File: src/rtl/fp16_add_seq_if.sv
// Handshake and byte-wide memory port between fp16_add_seq and its host/memory.
//   start       : host -> engine, single-cycle request
//   busy, done  : engine status
//   mem_addr    : engine byte address
//   mem_rd_data : memory -> engine, registered read data
//   mem_wr_en   : engine write strobe
//   mem_wr_data : engine write data
interface fp16_add_seq_if;
  logic       start;
  logic       busy;
  logic       done;
  logic [7:0] mem_addr;
  logic [7:0] mem_rd_data;
  logic       mem_wr_en;
  logic [7:0] mem_wr_data;

  modport master (
    output start, mem_rd_data,
    input  busy, done, mem_addr, mem_wr_en, mem_wr_data
  );

  modport slave (
    input  start, mem_rd_data,
    output busy, done, mem_addr, mem_wr_en, mem_wr_data
  );
endinterface

File: src/rtl/fp16_add_seq.sv
// Multi-cycle FP16 adder: reads A and B byte-wise from data memory, aligns,
// adds, normalizes and writes the sum back, then raises done.
//   clk, reset : rising-edge clock, asynchronous active-high reset
//   bus        : slave side of fp16_add_seq_if (start/busy/done + memory port)
module fp16_add_seq #(
  parameter int unsigned OP_BASE   = 128,
  parameter int unsigned ALIGN_CAP = 12
) (
  input  logic         clk,
  input  logic         reset,
  fp16_add_seq_if.slave bus
);

  localparam int unsigned MW = 12;
  localparam int unsigned EW = 7;
  localparam logic [7:0]  BASE8 = 8'(OP_BASE);
  localparam logic [4:0]  CAP5  = 5'(ALIGN_CAP);
  localparam logic [3:0]  CAP4  = 4'(ALIGN_CAP);

  typedef enum logic [3:0] {
    IDLE, RD0, RD1, RD2, RD3, RDW, UNPACK, ALIGN, ADD, NORM, PACK, WRH, WRL, DONE
  } state_t;

  state_t                 state_q, state_d;
  logic [15:0]            a_q, a_d, b_q, b_d;
  logic                   sx_q, sx_d, sy_q, sy_d;
  logic signed [EW-1:0]   ex_q, ex_d;
  logic [MW-1:0]          mx_q, mx_d, my_q, my_d;
  logic [3:0]             d_q, d_d;
  logic [7:0]             res_lo_q, res_lo_d;
  logic                   busy_q, busy_d, done_q, done_d, wr_en_q, wr_en_d;
  logic [7:0]             addr_q, addr_d, wr_data_q, wr_data_d;

  // Operand unpack: hidden bit restored, e=0 flushes to zero
  logic [4:0]    ea, eb, ex_u, ey_u, diff;
  logic [MW-1:0] ma, mb, sum_m;
  logic          swap;
  logic [3:0]    d_un;
  logic [15:0]   packed_res;

  assign ea   = a_q[14:10];
  assign eb   = b_q[14:10];
  assign ma   = (ea == 5'd0) ? 12'd0 : {2'b01, a_q[9:0]};
  assign mb   = (eb == 5'd0) ? 12'd0 : {2'b01, b_q[9:0]};
  assign swap = (eb > ea) || ((eb == ea) && (mb > ma));
  assign ex_u = swap ? eb : ea;
  assign ey_u = swap ? ea : eb;
  assign diff = ex_u - ey_u;
  assign d_un = (diff > CAP5) ? CAP4 : diff[3:0];

  // X is the larger magnitude, so subtraction never goes negative
  assign sum_m = (sx_q == sy_q) ? (mx_q + my_q) : (mx_q - my_q);

  // Zero, overflow saturation and underflow checked on the wide exponent
  always_comb begin
    if (mx_q == 12'd0)           packed_res = 16'h0000;
    else if (ex_q > 7'sd31)      packed_res = {sx_q, 5'h1F, 10'h3FF};
    else if (ex_q < 7'sd1)       packed_res = 16'h0000;
    else                         packed_res = {sx_q, ex_q[4:0], mx_q[9:0]};
  end

  function automatic logic need_norm(input logic [MW-1:0] m);
    return m[11] | (~m[10] & (m != 12'd0));
  endfunction

  // Next-state and registered-output logic
  always_comb begin
    state_d   = state_q;
    a_d       = a_q;
    b_d       = b_q;
    sx_d      = sx_q;
    sy_d      = sy_q;
    ex_d      = ex_q;
    mx_d      = mx_q;
    my_d      = my_q;
    d_d       = d_q;
    res_lo_d  = res_lo_q;
    wr_data_d = wr_data_q;
    addr_d    = addr_q;

    case (state_q)
      IDLE, DONE: if (bus.start) state_d = RD0;
      RD0: state_d = RD1;
      RD1: begin a_d[15:8] = bus.mem_rd_data; state_d = RD2; end
      RD2: begin a_d[7:0]  = bus.mem_rd_data; state_d = RD3; end
      RD3: begin b_d[15:8] = bus.mem_rd_data; state_d = RDW; end
      RDW: begin b_d[7:0]  = bus.mem_rd_data; state_d = UNPACK; end
      UNPACK: begin
        sx_d    = swap ? b_q[15] : a_q[15];
        sy_d    = swap ? a_q[15] : b_q[15];
        ex_d    = {2'b00, ex_u};
        mx_d    = swap ? mb : ma;
        my_d    = swap ? ma : mb;
        d_d     = d_un;
        state_d = (d_un == 4'd0) ? ADD : ALIGN;
      end
      ALIGN: begin
        my_d = my_q >> 1;
        d_d  = d_q - 4'd1;
        if (d_q == 4'd1) state_d = ADD;
      end
      ADD: begin
        mx_d    = sum_m;
        state_d = need_norm(sum_m) ? NORM : PACK;
      end
      NORM: begin
        if (mx_q[11]) begin
          mx_d = mx_q >> 1;
          ex_d = ex_q + 7'sd1;
        end else begin
          mx_d = mx_q << 1;
          ex_d = ex_q - 7'sd1;
        end
        state_d = need_norm(mx_d) ? NORM : PACK;
      end
      PACK: begin
        wr_data_d = packed_res[15:8];
        res_lo_d  = packed_res[7:0];
        state_d   = WRH;
      end
      WRH: begin wr_data_d = res_lo_q; state_d = WRL; end
      WRL: state_d = DONE;
      default: state_d = IDLE;
    endcase

    // Outputs track the state being entered so they are valid throughout it
    busy_d  = !(state_d inside {IDLE, DONE});
    done_d  = (state_d == DONE);
    wr_en_d = (state_d inside {WRH, WRL});
    case (state_d)
      RD0:     addr_d = BASE8;
      RD1:     addr_d = BASE8 + 8'd1;
      RD2:     addr_d = BASE8 + 8'd2;
      RD3:     addr_d = BASE8 + 8'd3;
      WRH:     addr_d = BASE8 + 8'd4;
      WRL:     addr_d = BASE8 + 8'd5;
      default: addr_d = addr_q;
    endcase
  end

  always_ff @(posedge clk or posedge reset) begin
    if (reset) begin
      state_q   <= IDLE;
      a_q       <= '0;
      b_q       <= '0;
      sx_q      <= 1'b0;
      sy_q      <= 1'b0;
      ex_q      <= '0;
      mx_q      <= '0;
      my_q      <= '0;
      d_q       <= '0;
      res_lo_q  <= '0;
      busy_q    <= 1'b0;
      done_q    <= 1'b0;
      wr_en_q   <= 1'b0;
      addr_q    <= '0;
      wr_data_q <= '0;
    end else begin
      state_q   <= state_d;
      a_q       <= a_d;
      b_q       <= b_d;
      sx_q      <= sx_d;
      sy_q      <= sy_d;
      ex_q      <= ex_d;
      mx_q      <= mx_d;
      my_q      <= my_d;
      d_q       <= d_d;
      res_lo_q  <= res_lo_d;
      busy_q    <= busy_d;
      done_q    <= done_d;
      wr_en_q   <= wr_en_d;
      addr_q    <= addr_d;
      wr_data_q <= wr_data_d;
    end
  end

  assign bus.busy        = busy_q;
  assign bus.done        = done_q;
  assign bus.mem_wr_en   = wr_en_q;
  assign bus.mem_addr    = addr_q;
  assign bus.mem_wr_data = wr_data_q;

endmodule

File: src/flat_wrapper.sv
// flat-port wrapper written by rule: the top's interface ports become plain ports
module fp16_add_seq_flat 
#(
  parameter int unsigned OP_BASE   = 128,
  parameter int unsigned ALIGN_CAP = 12
)
  (clk, reset, bus_start, bus_mem_rd_data, bus_busy, bus_done, bus_mem_addr, bus_mem_wr_en, bus_mem_wr_data);
  fp16_add_seq_if bus_i ();
  input  logic clk;
  input  logic reset;
  input wire logic [$bits(bus_i.start)-1:0] bus_start;
  input wire logic [$bits(bus_i.mem_rd_data)-1:0] bus_mem_rd_data;
  output wire logic [$bits(bus_i.busy)-1:0] bus_busy;
  output wire logic [$bits(bus_i.done)-1:0] bus_done;
  output wire logic [$bits(bus_i.mem_addr)-1:0] bus_mem_addr;
  output wire logic [$bits(bus_i.mem_wr_en)-1:0] bus_mem_wr_en;
  output wire logic [$bits(bus_i.mem_wr_data)-1:0] bus_mem_wr_data;
  assign bus_i.start = bus_start;
  assign bus_i.mem_rd_data = bus_mem_rd_data;
  assign bus_busy = bus_i.busy;
  assign bus_done = bus_i.done;
  assign bus_mem_addr = bus_i.mem_addr;
  assign bus_mem_wr_en = bus_i.mem_wr_en;
  assign bus_mem_wr_data = bus_i.mem_wr_data;
  fp16_add_seq #(.OP_BASE(OP_BASE), .ALIGN_CAP(ALIGN_CAP)) u_core (.clk(clk), .reset(reset), .bus(bus_i));
endmodule
File: config.mk
export PLATFORM = asap7
export DESIGN_NAME = fp16_add_seq_flat
export DESIGN_NICKNAME = d
export VERILOG_FILES = /design/src/rtl/fp16_add_seq_if.sv /design/src/rtl/fp16_add_seq.sv /design/src/flat_wrapper.sv
export SDC_FILE = /design/constraint.sdc
export NUM_CORES = 1
export LEC_CHECK = 0
export BUFFER_PORTS_ARGS = -buffer_cell BUFx4_ASAP7_75t_R
export CORE_ASPECT_RATIO = 1.4
export CORE_UTILIZATION = 64
export CORNER = BC
export CTS_BUF_LIST = BUFx4_ASAP7_75t_R
export DETAILED_ROUTE_END_ITERATION = 6
export HOLD_SLACK_MARGIN = 6.0
export PLACE_DENSITY = 0.85
export SETUP_SLACK_MARGIN = 10.0
export SLEW_MARGIN = 20
export SYNTH_ARGS = -nofsm -noshare
export SYNTH_HDL_FRONTEND = slang
export SYNTH_SLANG_ARGS = --single-unit
File: constraint.sdc
# times in ps, capacitances in fF
create_clock -name clk -period 550 [get_ports clk]
set_clock_uncertainty 10 [all_clocks]
set_input_delay 165 -clock clk [delete_from_list [all_inputs] [get_ports clk]]
set_output_delay 165 -clock clk [all_outputs]
set_load 1 [all_outputs]
Word level (Yosys, flattened, before mapping)
Index checks and enable logic that the tools add are counted.
{"block": "word_totals", "input_bits": 11, "reg_bits": 100, "out_inout_bits": 19}
{"block": "op_classes", "muxes": 28, "magnitude_cmp": 5, "reduce_logical": 19, "add_sub_neg": 6, "eq_ne": 23, "bitwise": 6}
{"operator": "$mux 12", "count": 5}
{"operator": "$pmux 4 s13", "count": 1}
{"operator": "$mux 16", "count": 3}
{"operator": "$pmux 8 s6", "count": 1}
{"operator": "$eq 4x4->1 const B", "count": 9}
{"operator": "$pmux 12 s3", "count": 1}
{"operator": "$pmux 12 s2", "count": 1}
{"operator": "$reduce_bool 12->1", "count": 2}
{"operator": "$mux 11", "count": 2}
{"operator": "$eq 4x3->1 const B", "count": 5}
{"operator": "$eq 4x2->1 const B", "count": 4}
{"operator": "$mux 4", "count": 4}
{"operator": "$pmux 8 s2", "count": 1}
{"operator": "$pmux 7 s2", "count": 1}
{"operator": "$add 12x12->12", "count": 1}
{"operator": "$eq 4x1->1 const B", "count": 3}
{"operator": "$gt 12x12->1", "count": 1}
{"operator": "$logic_not 12->1", "count": 1}
{"operator": "$logic_not 4->1", "count": 3}
{"operator": "$sub 12x12->12", "count": 1}
{"operator": "$logic_not 5->1", "count": 2}
{"operator": "$mux 5", "count": 2}
{"operator": "$reduce_bool 2->1", "count": 5}
{"operator": "$pmux 4 s2", "count": 1}
{"operator": "other kinds (22)", "count": 27}

Depth between registers and ports, before layout
Gate-level depths: netlist of run 1.
{"block": "depth", "word_depth": 15, "mapped_depth": 19}

Worst setup path after synthesis of run 1
Ideal clock, no wire load.
{"block": "synth_timing", "path_type": "reg2reg", "startpoint": "register u_core.sx_q", "endpoint": "register u_core.state_q[1]", "period_less_slack_ps": 459.2, "t_required_ps": 525.2, "arrival_ps": 434.5, "setup_ps": 14.8, "stages_incl_launch_ff": 19, "slack_ps": 90.8, "path_cell_list": "DFFASRHQNx1 > XNOR2x2 > BUFx3 > OR3x1 > NAND2x1 > FAx1 > INVx1 > FAx1 > MAJx2 > AO32x1 > AOI21x1 > INVx1 > MAJx2 > FAx1 > XOR2x2 > AND5x1 > AND5x1 > OA21x2 > AO21x1"}
{"block": "synth_via", "elab_chain_len": 7, "elab_cells_between_ends": 8, "cone_classes": "eq/ne (1); mux (3); bitwise (3); reduce/logical (1)"}
{"item": "start, declared", "line_no": "fp16_add_seq.sv:26", "rtl": "logic sx_q, sx_d, sy_q, sy_d;"}
{"item": "start signal, assigned", "line_no": "fp16_add_seq.sv:146", "rtl": "sx_q <= 1'b0;"}
{"item": "start signal, assigned", "line_no": "fp16_add_seq.sv:162", "rtl": "sx_q <= sx_d;"}
{"item": "$eq 1x1->1 *", "line_no": "fp16_add_seq.sv:52", "rtl": "assign sum_m = (sx_q == sy_q) ? (mx_q + my_q) : (mx_q - my_q);"}
{"item": "$mux 12 *", "line_no": "fp16_add_seq.sv:52"}
{"item": "$reduce_bool 12->1 or $not 1->1 (tied branches)", "line_no": "fp16_add_seq.sv:63", "rtl": "return m[11] | (~m[10] & (m != 12'd0));"}
{"item": "$and 1x1->1", "line_no": "fp16_add_seq.sv:63"}
{"item": "$or 1x1->1 *", "line_no": "fp16_add_seq.sv:63"}
{"item": "$mux 2 *", "line_no": "fp16_add_seq.sv:104", "rtl": "state_d = need_norm(sum_m) ? NORM : PACK;"}
{"item": "$pmux 4 s13 *", "line_no": "fp16_add_seq.sv:81", "rtl": "case (state_q)"}
{"item": "via u_core.state_d[1]", "line_no": "fp16_add_seq.sv:24", "rtl": "state_t state_q, state_d;"}
{"item": "end signal, assigned", "line_no": "fp16_add_seq.sv:159", "rtl": "state_q <= state_d;"}
{"item": "end, declared", "line_no": "fp16_add_seq.sv:24"}
The timed path passes the listed nets; every way through them passes the cells marked *.
A chain may end at the register's enable or synchronous reset.

Final worst setup path of run 1
Same ends and word-level chain as after synthesis.

==> impl_metrics.json, run 1 <==
{
  "period_needed_ps": 482,
  "slowest_stage": "DFFASRHQNx1",
  "grt_pass1_wl_mm": 3.42,
  "core_um2": 164,
  "grt.overflow.total": 0,
  "gr-usage-all-layers": 0.116,
  "cp_num_buf_inv": 2,
  "dr.pass1.iters": 5,
  "rr_endpoint": "u_core.state_q[1]$_DFF_PP0_",
  "via_count": 7657,
  "clk_pin_slew_ps": 25,
  "start_kind": "flop",
  "final_hold_viol_count": 0,
  "cp.depth": 17,
  "antennaDiodeCount": 0,
  "drv_cap": 0,
  "wl_mm": 2.15,
  "io_buffers": 25,
  "synthSimpleGateAreaFrac": 0.198,
  "antenna_left": 0,
  "ys_seq_elements": 95,
  "insertion_delay_ps": 52,
  "crit_family": "adder cells",
  "synth-async-reset-ratio": 1.00,
  "synth_xor_area_frac": 0.0575,
  "final-max-slew-violation-count": 0,
  "cts_resized": 0,
  "start_util": 0.649,
  "crit_top_cell": "FAx1",
  "cts_root_buf": "BUFx4",
  "outcome": "finished clean",
  "netlist_area_um2": 107,
  "slew_headroom": 0.379,
  "htree_levels": 3,
  "post-cts-setup-buffers": 0,
  "die-area_um2": 223,
  "crit_end": "u_core.state_q[1]$_DFF_PP0_",
  "cp-end-kind": "flop",
  "worstPathMaxFanout": 15,
  "syn_to_final_growth_pct": 6.78,
  "synth_comb_area_leader": "compound AO/OA/AOI/OAI gates",
  "max_freq_mhz": 2070,
  "path_cells": "XNOR2x2 -> OR3x1 -> NAND2x1 -> FAx1 -> INVx1 -> FAx1 -> MAJx2 -> AO32x1 -> AOI21x1 -> INVx1 -> MAJx2 -> FAx1 -> XOR2x2 -> AND5x1 -> AND5x1 -> OA21x2 -> AO21x1",
  "synth-seq-area-share": 0.338,
  "numCtsBuffers": 9,
  "routabilityCongestion": 0.596,
  "required_ps": 577,
  "drt_iter0_drc": 220,
  "final_net_count": 885,
  "vias_per_cell": 7.75,
  "crit_path_max_incr_delay_ps": 52,
  "fillCellCount": 841,
  "ys_types": 49,
  "worstMarginPinSlew_ps": 199,
  "synth_compound_area_frac": 0.292,
  "cts_max_path_buffers": 2,
  "cp-startpoint": "u_core.sx_q$_DFFE_PP0P_",
  "reg2reg_from": "u_core.sx_q$_DFFE_PP0P_",
  "post-route-period-util": 0.877,
  "grt_pass1_vias": 7046,
  "ff2ff_path_depth": 17,
  "yosys_warnings": 1,
  "path_class": "flop to flop",
  "ios": 30,
  "crit_arrival_ps": 509,
  "cts_sinks": 95,
  "cts_tree": "built",
  "reg2reg_slack_ps": 68,
  "setup_viol": 0,
  "post-route-drc-count": 0,
  "holdBufCountCts": 0,
  "utilization": 0.693,
  "min-delay-path-class": "flop to flop",
  "synthCells": 804,
  "rsz0062_at_grt": "false",
  "dp_hpwl_mm": 1.61,
  "synth_adder_area_share": 0.0279,
  "die-height_um": 17.3,
  "setup-tns-final_ps": 0,
  "rows": 56,
  "die_x_um": 12.9,
  "wl_per_cell_um": 2.18,
  "synth_ff_type": "DFFASRHQNx1",
  "grt_max_degree": 56,
  "syn_area_per_cell_um2": 0.132,
  "layout-drive-gt1-share": 0.298
}
per-stage QoR:
stage                     hold WS [ps]  instances  worst slack (ps)  instance area [um2]
after CTS                         28.6        988              72.7                  114
final                             28.4        988              67.7                  114
after global routing              29.7        988              61.9                  114
after global placement            27.3        972              87.7                  111
after floorplan                   26.0        901              90.8                  111
after detailed placement          28.1        972              79.7                  111
cell usage in the layout, fill, tap and decap left out, types with 3 or more instances in the layout:
cell,instances
AND2x2,43
AND3x1,18
AND4x1,6
AND5x1,6
AO21x1,81
AO221x1,6
AO22x1,7
AO31x2,6
AO32x1,9
AOI21x1,36
AOI221x1,4
AOI22x1,5
BUFx4,34
CKINVDCx6p67,3
DFFASRHQNx1,95
FAx1,3
INVx1,76
INVx2,4
INVx4,3
MAJx2,18
NAND2x1,49
NOR2x1,33
OA211x2,26
OA21x2,55
OA222x2,5
OAI21x1,17
OAI22x1,3
OR2x2,13
OR3x1,44
OR4x1,8
OR5x1,3
TIEHIx1,95
TIELOx1,4
XNOR2x2,26
XOR2x2,10
synth_stat cells (all sizes together), types with 2 or more instances:
cell / number / area share
AO32: 11 / 0.012
AO33: 2 / 0.0027
AND5: 8 / 0.012
OAI21: 17 / 0.019
AND3: 18 / 0.015
DFFASRHQN: 95 / 0.34
XNOR2: 28 / 0.042
MAJ: 18 / 0.022
AND2: 43 / 0.035
INV: 80 / 0.034
OA211: 26 / 0.028
AO211: 2 / 0.0044
NAND2: 49 / 0.040
OAI22: 3 / 0.0041
AO21: 81 / 0.067
NAND3: 2 / 0.0030
AOI21: 36 / 0.039
OR3: 44 / 0.036
OR4: 8 / 0.0077
OR5: 3 / 0.0033
OR2: 13 / 0.011
AO22: 7 / 0.0086
OA222: 5 / 0.0082
AOI221: 4 / 0.0077
FA: 3 / 0.0057
BUF: 68 / 0.053
AOI22: 5 / 0.0068
AO31: 6 / 0.013
AO221: 6 / 0.0082
AOI211: 2 / 0.0033
AND4: 6 / 0.0057
NOR2: 33 / 0.027
XOR2: 10 / 0.015
OA21: 55 / 0.053
worst register-to-register path: cells and delay by family (launching register included):
kind,cells,stage delay (ps)
flops,1,52
xor+xnor,2,78
fa+ha+maj,5,120
buf+inv,2,27
simple gates,4,112
compound gates,4,71
area by class of cell:
cell class                 instances  area, um2  area share
clock buffer                       9      0.919     0.00808
tie                               99       4.33      0.0381
inverter                          80       3.59      0.0315
sequential                        95       36.0       0.317
multi-input combinational        559       61.2       0.538
tap                              112       3.27      0.0287
clock inverter                     7       1.60      0.0141
timing repair buffer              27       2.78      0.0245
flip-flops by register name (all words and copies together), names as in the netlist, 4 cells and up:
signal / count
u_core.d_q: 4
u_core.mx_q: 12
u_core.res_lo_q: 8
u_core.b_q: 16
u_core.state_q: 4
u_core.ex_q: 7
u_core.bus.mem_addr: 4
u_core.a_q: 16
u_core.my_q: 11
u_core.bus.mem_wr_data: 8
layer usage:
metal  global-route usage  up-vias  routed length, um  share of wire
M5                 0.0227        0                 51          0.024
M6                      0        0                  0              0
M2                  0.230     4224                634           0.30
M4                 0.0183       47                197          0.092
M3                  0.286      556               1270           0.59
M1                      -     2830                  -              -
M7                      0        -                  0              0
worst min path at each step:
stage | from | end | slack, ps | cells after the start
floorplan | u_core.bus.mem_addr[7]$_DFFE_PP0P_ | u_core.bus.mem_addr[7]$_DFFE_PP0P_ | 26 | 1
global placement | u_core.bus.mem_addr[7]$_DFFE_PP0P_ | u_core.bus.mem_addr[7]$_DFFE_PP0P_ | 27 | 1
detailed placement | u_core.bus.mem_addr[7]$_DFFE_PP0P_ | u_core.bus.mem_addr[7]$_DFFE_PP0P_ | 28 | 1
CTS | u_core.bus.mem_addr[7]$_DFFE_PP0P_ | u_core.bus.mem_addr[7]$_DFFE_PP0P_ | 29 | 1
global route | u_core.bus.mem_addr[7]$_DFFE_PP0P_ | u_core.bus.mem_addr[7]$_DFFE_PP0P_ | 30 | 1
finish | u_core.bus.mem_addr[7]$_DFFE_PP0P_ | u_core.bus.mem_addr[7]$_DFFE_PP0P_ | 28 | 1
cell families (layout without fill, tap and decap cells):
| kind of cell | Yosys count | count (layout) |
|---|---|---|
| and+or+nand+nor | 228 | 228 |
| AOI/OAI and AO/OA | 272 | 272 |
| other | 2 | 99 |
| buffers and inverters | 148 | 123 |
| xor gates and xnor gates | 38 | 38 |
| adders and majority gates | 21 | 21 |
| DFF | 95 | 95 |
Power of run 1 is not shown: default switching activity piles up to over one toggle a cycle in this logic, so the estimate is an artifact.
==> run 2, diff against run 1 <==
--- a/config.mk
+++ b/config.mk
@@ -6,13 +6,15 @@
 export NUM_CORES = 1
 export LEC_CHECK = 0
 export BUFFER_PORTS_ARGS = -buffer_cell BUFx4_ASAP7_75t_R
+export CELL_PAD_IN_SITES_DETAIL_PLACEMENT = 1
+export CELL_PAD_IN_SITES_GLOBAL_PLACEMENT = 2
 export CORE_ASPECT_RATIO = 1.4
-export CORE_UTILIZATION = 64
+export CORE_UTILIZATION = 43
 export CORNER = BC
 export CTS_BUF_LIST = BUFx4_ASAP7_75t_R
 export DETAILED_ROUTE_END_ITERATION = 6
 export HOLD_SLACK_MARGIN = 6.0
-export PLACE_DENSITY = 0.85
+export PLACE_DENSITY = 0.84
 export SETUP_SLACK_MARGIN = 10.0
 export SLEW_MARGIN = 20
 export SYNTH_ARGS = -nofsm -noshare
==> impl_metrics.json, run 2 (same netlist as run 1, synthesis figures left out) <==
{
  "fillCellCount": 1624,
  "vias_per_cell": 7.48,
  "crit_top_cell": "FAx1",
  "min-delay-path-class": "flop to flop",
  "clk_pin_slew_ps": 25,
  "wl_per_cell_um": 2.37,
  "ios": 30,
  "io_buffers": 25,
  "final_hold_viol_count": 0,
  "grt_pass1_wl_mm": 3.85,
  "ff2ff_path_depth": 17,
  "post-route-period-util": 0.869,
  "largestRegisters": "u_core.a_q (16), u_core.b_q (16), u_core.mx_q (12)",
  "crit_arrival_ps": 510,
  "cts_max_path_buffers": 2,
  "syn_to_final_growth_pct": 7.10,
  "post-cts-setup-buffers": 0,
  "antennaDiodeCount": 0,
  "min_path_cells": 1,
  "holdBufCountCts": 0,
  "drv_cap": 0,
  "setup-tns-final_ps": 0,
  "outcome": "finished clean",
  "path_cells": "XNOR2x2 -> OR3x1 -> NAND2x1 -> FAx1 -> INVx1 -> FAx1 -> MAJx2 -> AO32x1 -> AOI21x1 -> INVx1 -> MAJx2 -> FAx1 -> XOR2x2 -> AND5x1 -> AND5x1 -> OA21x2 -> AO21x1",
  "slowest_stage": "DFFASRHQNx1",
  "die-area_um2": 316,
  "grt_max_degree": 56,
  "final-max-slew-violation-count": 0,
  "cts_tree": "built",
  "start_util": 0.438,
  "die_x_um": 15.3,
  "via_count": 7581,
  "rows": 68,
  "drt_iter0_drc": 170,
  "core_um2": 243,
  "reg2reg_from": "u_core.sx_q$_DFFE_PP0P_",
  "cp-end-kind": "flop",
  "cts_resized": 0,
  "required_ps": 582,
  "rr_endpoint": "u_core.state_q[1]$_DFF_PP0_",
  "worstMarginPinSlew_ps": 171,
  "routabilityCongestion": 0.560,
  "cp_num_buf_inv": 2,
  "gr-usage-all-layers": 0.0948,
  "dr.pass1.iters": 4,
  "cts_root_buf": "BUFx4",
  "dp_hpwl_mm": 1.83,
  "reg2reg_slack_ps": 72,
  "slew_headroom": 0.467,
  "antenna_left": 0,
  "layout-drive-gt1-share": 0.299,
  "htree_levels": 3,
  "final_cell_mix": "DFFASRHQNx1 (95), TIEHIx1 (95), AO21x1 (81)",
  "grt_pass1_vias": 7477,
  "post-route-drc-count": 0,
  "worstPathMaxFanout": 15,
  "crit_family": "adder cells",
  "path_class": "flop to flop",
  "cts_sinks": 95,
  "die-height_um": 20.6,
  "setup_viol": 0,
  "max_freq_mhz": 2090,
  "numCtsBuffers": 9,
  "insertion_delay_ps": 54,
  "period_needed_ps": 478,
  "grt.overflow.total": 0,
  "crit_path_max_incr_delay_ps": 52,
  "wl_mm": 2.40,
  "start_kind": "flop",
  "hold_end": "u_core.bus.mem_addr[7]$_DFFE_PP0P_",
  "rsz0062_at_grt": "false",
  "min_from": "u_core.bus.mem_addr[7]$_DFFE_PP0P_",
  "final_net_count": 886
}
## run 2: cell count changes in the layout (fill, tap and decap cells not counted)
cell          change
INVx5             +4
INVx4             -2
BUFx3             +1
CKINVDCx5p33      -1
CKINVDCx6p67      -1
## run 2: final cells by class
type | count | area (um2) | share of cell area
clock buffer | 9 | 0.919 | 0.00805
clock inverter | 7 | 1.17 | 0.0102
inverter | 80 | 3.59 | 0.0314
multi-input combinational | 559 | 61.2 | 0.537
sequential | 95 | 36.0 | 0.316
tap | 136 | 3.97 | 0.0348
tie | 99 | 4.33 | 0.0380
timing repair buffer | 28 | 2.87 | 0.0252
## run 2: layer usage
layer  track usage  share of wire  routed length (um)  up-vias
M3           0.223           0.58                1390      279
M4          0.0156          0.045                 109       43
M5          0.0197          0.021                  50        0
M7               0              0                   0        -
M1               -              -                   -     2831
M2           0.196           0.36                 854     4428
M6               0              0                   0        0
## run 2: through the flow
stage / cells / util / setup WS [ps] / cell area, um2 / hold slack, ps
floorplan: 901 / - / 90.8 / 111 / 26.0
global placement: 997 / 0.461 / 82.4 / 112 / 27.3
detailed placement: 997 / 0.461 / 75.5 / 112 / 28.0
CTS: 1013 / 0.470 / 71.7 / 114 / 28.5
global route: 1013 / 0.470 / 60.2 / 114 / 30.1
finish: 1013 / 0.470 / 72.3 / 114 / 28.4
## run 2: worst max path at each step
stage | endpoint | from | depth (start not counted)
2_1_floorplan | u_core.state_q[1]$_DFF_PP0_ | u_core.sx_q$_DFFE_PP0P_ | 18
3_3_place_gp | u_core.state_q[1]$_DFF_PP0_ | u_core.sx_q$_DFFE_PP0P_ | 17
3_5_place_dp | u_core.state_q[1]$_DFF_PP0_ | u_core.sx_q$_DFFE_PP0P_ | 17
4_1_cts | u_core.state_q[1]$_DFF_PP0_ | u_core.sx_q$_DFFE_PP0P_ | 17
5_1_grt | u_core.state_q[1]$_DFF_PP0_ | u_core.sx_q$_DFFE_PP0P_ | 17
6_report | u_core.state_q[1]$_DFF_PP0_ | u_core.sx_q$_DFFE_PP0P_ | 17
Power of run 2 is left out for the same reason.
==> run 3, diff against run 2 <==
--- a/config.mk
+++ b/config.mk
@@ -5,6 +5,7 @@
 export SDC_FILE = /design/constraint.sdc
 export NUM_CORES = 1
 export LEC_CHECK = 0
+export ABC_AREA = 1
 export BUFFER_PORTS_ARGS = -buffer_cell BUFx4_ASAP7_75t_R
 export CELL_PAD_IN_SITES_DETAIL_PLACEMENT = 1
 export CELL_PAD_IN_SITES_GLOBAL_PLACEMENT = 2
@@ -14,7 +15,7 @@
 export CTS_BUF_LIST = BUFx4_ASAP7_75t_R
 export DETAILED_ROUTE_END_ITERATION = 6
 export HOLD_SLACK_MARGIN = 6.0
-export PLACE_DENSITY = 0.84
+export PLACE_DENSITY = 0.85
 export SETUP_SLACK_MARGIN = 10.0
 export SLEW_MARGIN = 20
 export SYNTH_ARGS = -nofsm -noshare
==> impl_metrics.json, run 3 <==
{
  "ys_seq_elements": 95,
  "final_cell_mix": "INVx1 (147), AO21x1 (114), DFFASRHQNx1 (95), TIEHIx1 (95), NAND2x1 (89)",
  "grt.overflow.total": 0,
  "drt_iter0_drc": 108,
  "cts_resized": 0,
  "grt_max_degree": 96,
  "rsz0062_at_grt": "false",
  "layout_commonest_cell": "INVx1",
  "post-route-drc-count": 0,
  "dr.pass1.iters": 4,
  "holdBufCountCts": 0,
  "yosysTopAreaCellShare": 0.302,
  "layout-drive-gt1-share": 0.174,
  "syn_area_per_cell_um2": 0.124,
  "crit_end": "u_core.bus.mem_addr[2]$_DFFE_PP0P_",
  "fin_area_um2": 128,
  "via_count": 8399,
  "numCtsBuffers": 9,
  "vias_per_cell": 7.02,
  "rows": 72,
  "yosys_warnings": 1,
  "fillCellCount": 1920,
  "post-cts-setup-buffers": 0,
  "die_x_um": 16.1,
  "slew_headroom": 0.411,
  "yosysMostFrequentCell": "INVx1",
  "antennaDiodeCount": 0,
  "synth_area_leader_cell": "DFFASRHQNx1",
  "rr_endpoint": "u_core.bus.mem_addr[2]$_DFFE_PP0P_",
  "reg2reg_from": "u_core.sx_q$_DFFE_PP0P_",
  "m4RoutedLength_um": 134,
  "ios": 30,
  "synth_ff_type": "DFFASRHQNx1",
  "final_net_count": 1061,
  "required_ps": 580,
  "reg2reg_slack_ps": 46,
  "clk_pin_slew_ps": 25,
  "min-delay-path-class": "flop to flop",
  "outcome": "finished clean",
  "max_freq_mhz": 1980,
  "start_kind": "flop",
  "io_buffers": 25,
  "core_um2": 273,
  "start_util": 0.437,
  "netlist_area_um2": 119,
  "crit_top_cell": "OAI21x1",
  "postPlaceCellArea_um2": 126,
  "cp-end-kind": "flop",
  "setup_viol": 0,
  "cts_root_buf": "BUFx4",
  "worstPathMaxFanout": 4,
  "ff2ff_path_depth": 26,
  "cts_max_path_buffers": 2,
  "gr-usage-all-layers": 0.0959,
  "wl_mm": 2.69,
  "synth_common_cells": "INVx1 (148), AO21x1 (114), DFFASRHQNx1 (95), NAND2x1 (89), NOR2x1 (78)",
  "synth-async-reset-ratio": 1.00,
  "ys_types": 46,
  "antenna_left": 0,
  "largestRegisters": "u_core.a_q (16), u_core.b_q (16), u_core.mx_q (12)",
  "drt-m2-wl_um": 977,
  "die-height_um": 21.7,
  "synth_area_leaders": "DFFASRHQNx1 (30%), AO21x1 (8.4%), NAND2x1 (6.5%)",
  "dp_hpwl_mm": 2.14,
  "period_needed_ps": 504,
  "synthCells": 962,
  "worstMarginPinSlew_ps": 188,
  "htree_levels": 3,
  "routabilityCongestion": 0.587,
  "drv_cap": 0,
  "cts_sinks": 95,
  "final-max-slew-violation-count": 0,
  "syn_to_final_growth_pct": 7.36,
  "cp-startpoint": "u_core.sx_q$_DFFE_PP0P_",
  "setup-tns-final_ps": 0,
  "wl_per_cell_um": 2.25,
  "crit_arrival_ps": 534,
  "path_class": "flop to flop",
  "cts_tree": "built",
  "final_hold_viol_count": 0,
  "routed-wl-m3_mm": 1.53,
  "insertion_delay_ps": 53,
  "post-route-period-util": 0.917,
  "slowest_stage": "DFFASRHQNx1",
  "grt_pass1_wl_mm": 4.27,
  "synth-seq-area-share": 0.302,
  "crit_path_max_incr_delay_ps": 57,
  "grt_pass1_vias": 7968,
  "die-area_um2": 349
}
## run 3: layout make-up
type                    count  area (um2)  share of cell area
clock buffers               9       0.919             0.00717
clock inverters             7        1.37              0.0107
inverters                 154        6.88              0.0537
multi-input cells         658        71.3               0.557
flip-flops and latches     95        36.0               0.281
well taps                 144        4.20              0.0328
tie cells                  99        4.33              0.0338
repair buffers             30        3.05              0.0238
## run 3: how the worst min path moves through the flow
stage / from / end / slack (ps) / cells after the start
2_1_floorplan: u_core.bus.mem_addr[7]$_DFFE_PP0P_ / u_core.bus.mem_addr[7]$_DFFE_PP0P_ / 26 / 1
3_3_place_gp: u_core.bus.mem_addr[7]$_DFFE_PP0P_ / u_core.bus.mem_addr[7]$_DFFE_PP0P_ / 28 / 1
3_5_place_dp: u_core.bus.mem_addr[7]$_DFFE_PP0P_ / u_core.bus.mem_addr[7]$_DFFE_PP0P_ / 28 / 1
4_1_cts: u_core.bus.mem_addr[7]$_DFFE_PP0P_ / u_core.bus.mem_addr[7]$_DFFE_PP0P_ / 28 / 1
5_1_grt: u_core.bus.mem_addr[7]$_DFFE_PP0P_ / u_core.bus.mem_addr[7]$_DFFE_PP0P_ / 30 / 1
6_report: u_core.bus.mem_addr[7]$_DFFE_PP0P_ / u_core.bus.mem_addr[7]$_DFFE_PP0P_ / 28 / 1
## run 3: per-layer routing
metal	vias up	part of all wire	GRT usage
M7	-	0	0
M2	4789	0.36	0.202
M4	34	0.050	0.0145
M6	0	0	0
M5	0	0.017	0.0219
M1	3235	-	-
M3	341	0.57	0.222
## run 3: cell families (layout without fill, tap and decap cells)
group / Yosys count / after routing / share of synthesized area
xor+xnor: 35 / 35 / 0.0475
simple gates: 293 / 293 / 0.246
other cells: 2 / 99 / 0.000733
compound gates: 327 / 327 / 0.300
flops: 95 / 95 / 0.302
buf+inv: 207 / 200 / 0.0996
fa+ha+maj: 3 / 3 / 0.00513
## run 3: per-stage QoR
stage / hold WS (ps) / setup slack (ps) / instances / util
2_1_floorplan: 26.0 / 56.7 / 1059 / -
5_1_grt: 30.4 / 19.7 / 1196 / 0.469
6_report: 28.4 / 45.5 / 1196 / 0.469
3_3_place_gp: 27.9 / 58.1 / 1180 / 0.461
4_1_cts: 28.3 / 45.4 / 1196 / 0.469
3_5_place_dp: 27.7 / 48.4 / 1180 / 0.461
## run 3: worst max-delay path: cells and delay by family, from the launching register on
kind | cells | cell delay, ps
AO/OA/AOI/OAI | 9 | 128
flip-flops | 1 | 57
XOR/XNOR | 2 | 57
adder cells (fa/ha/maj) | 3 | 94
AND/OR/NAND/NOR | 7 | 79
buffers and inverters | 5 | 61
Power of run 3 is left out for the same reason.
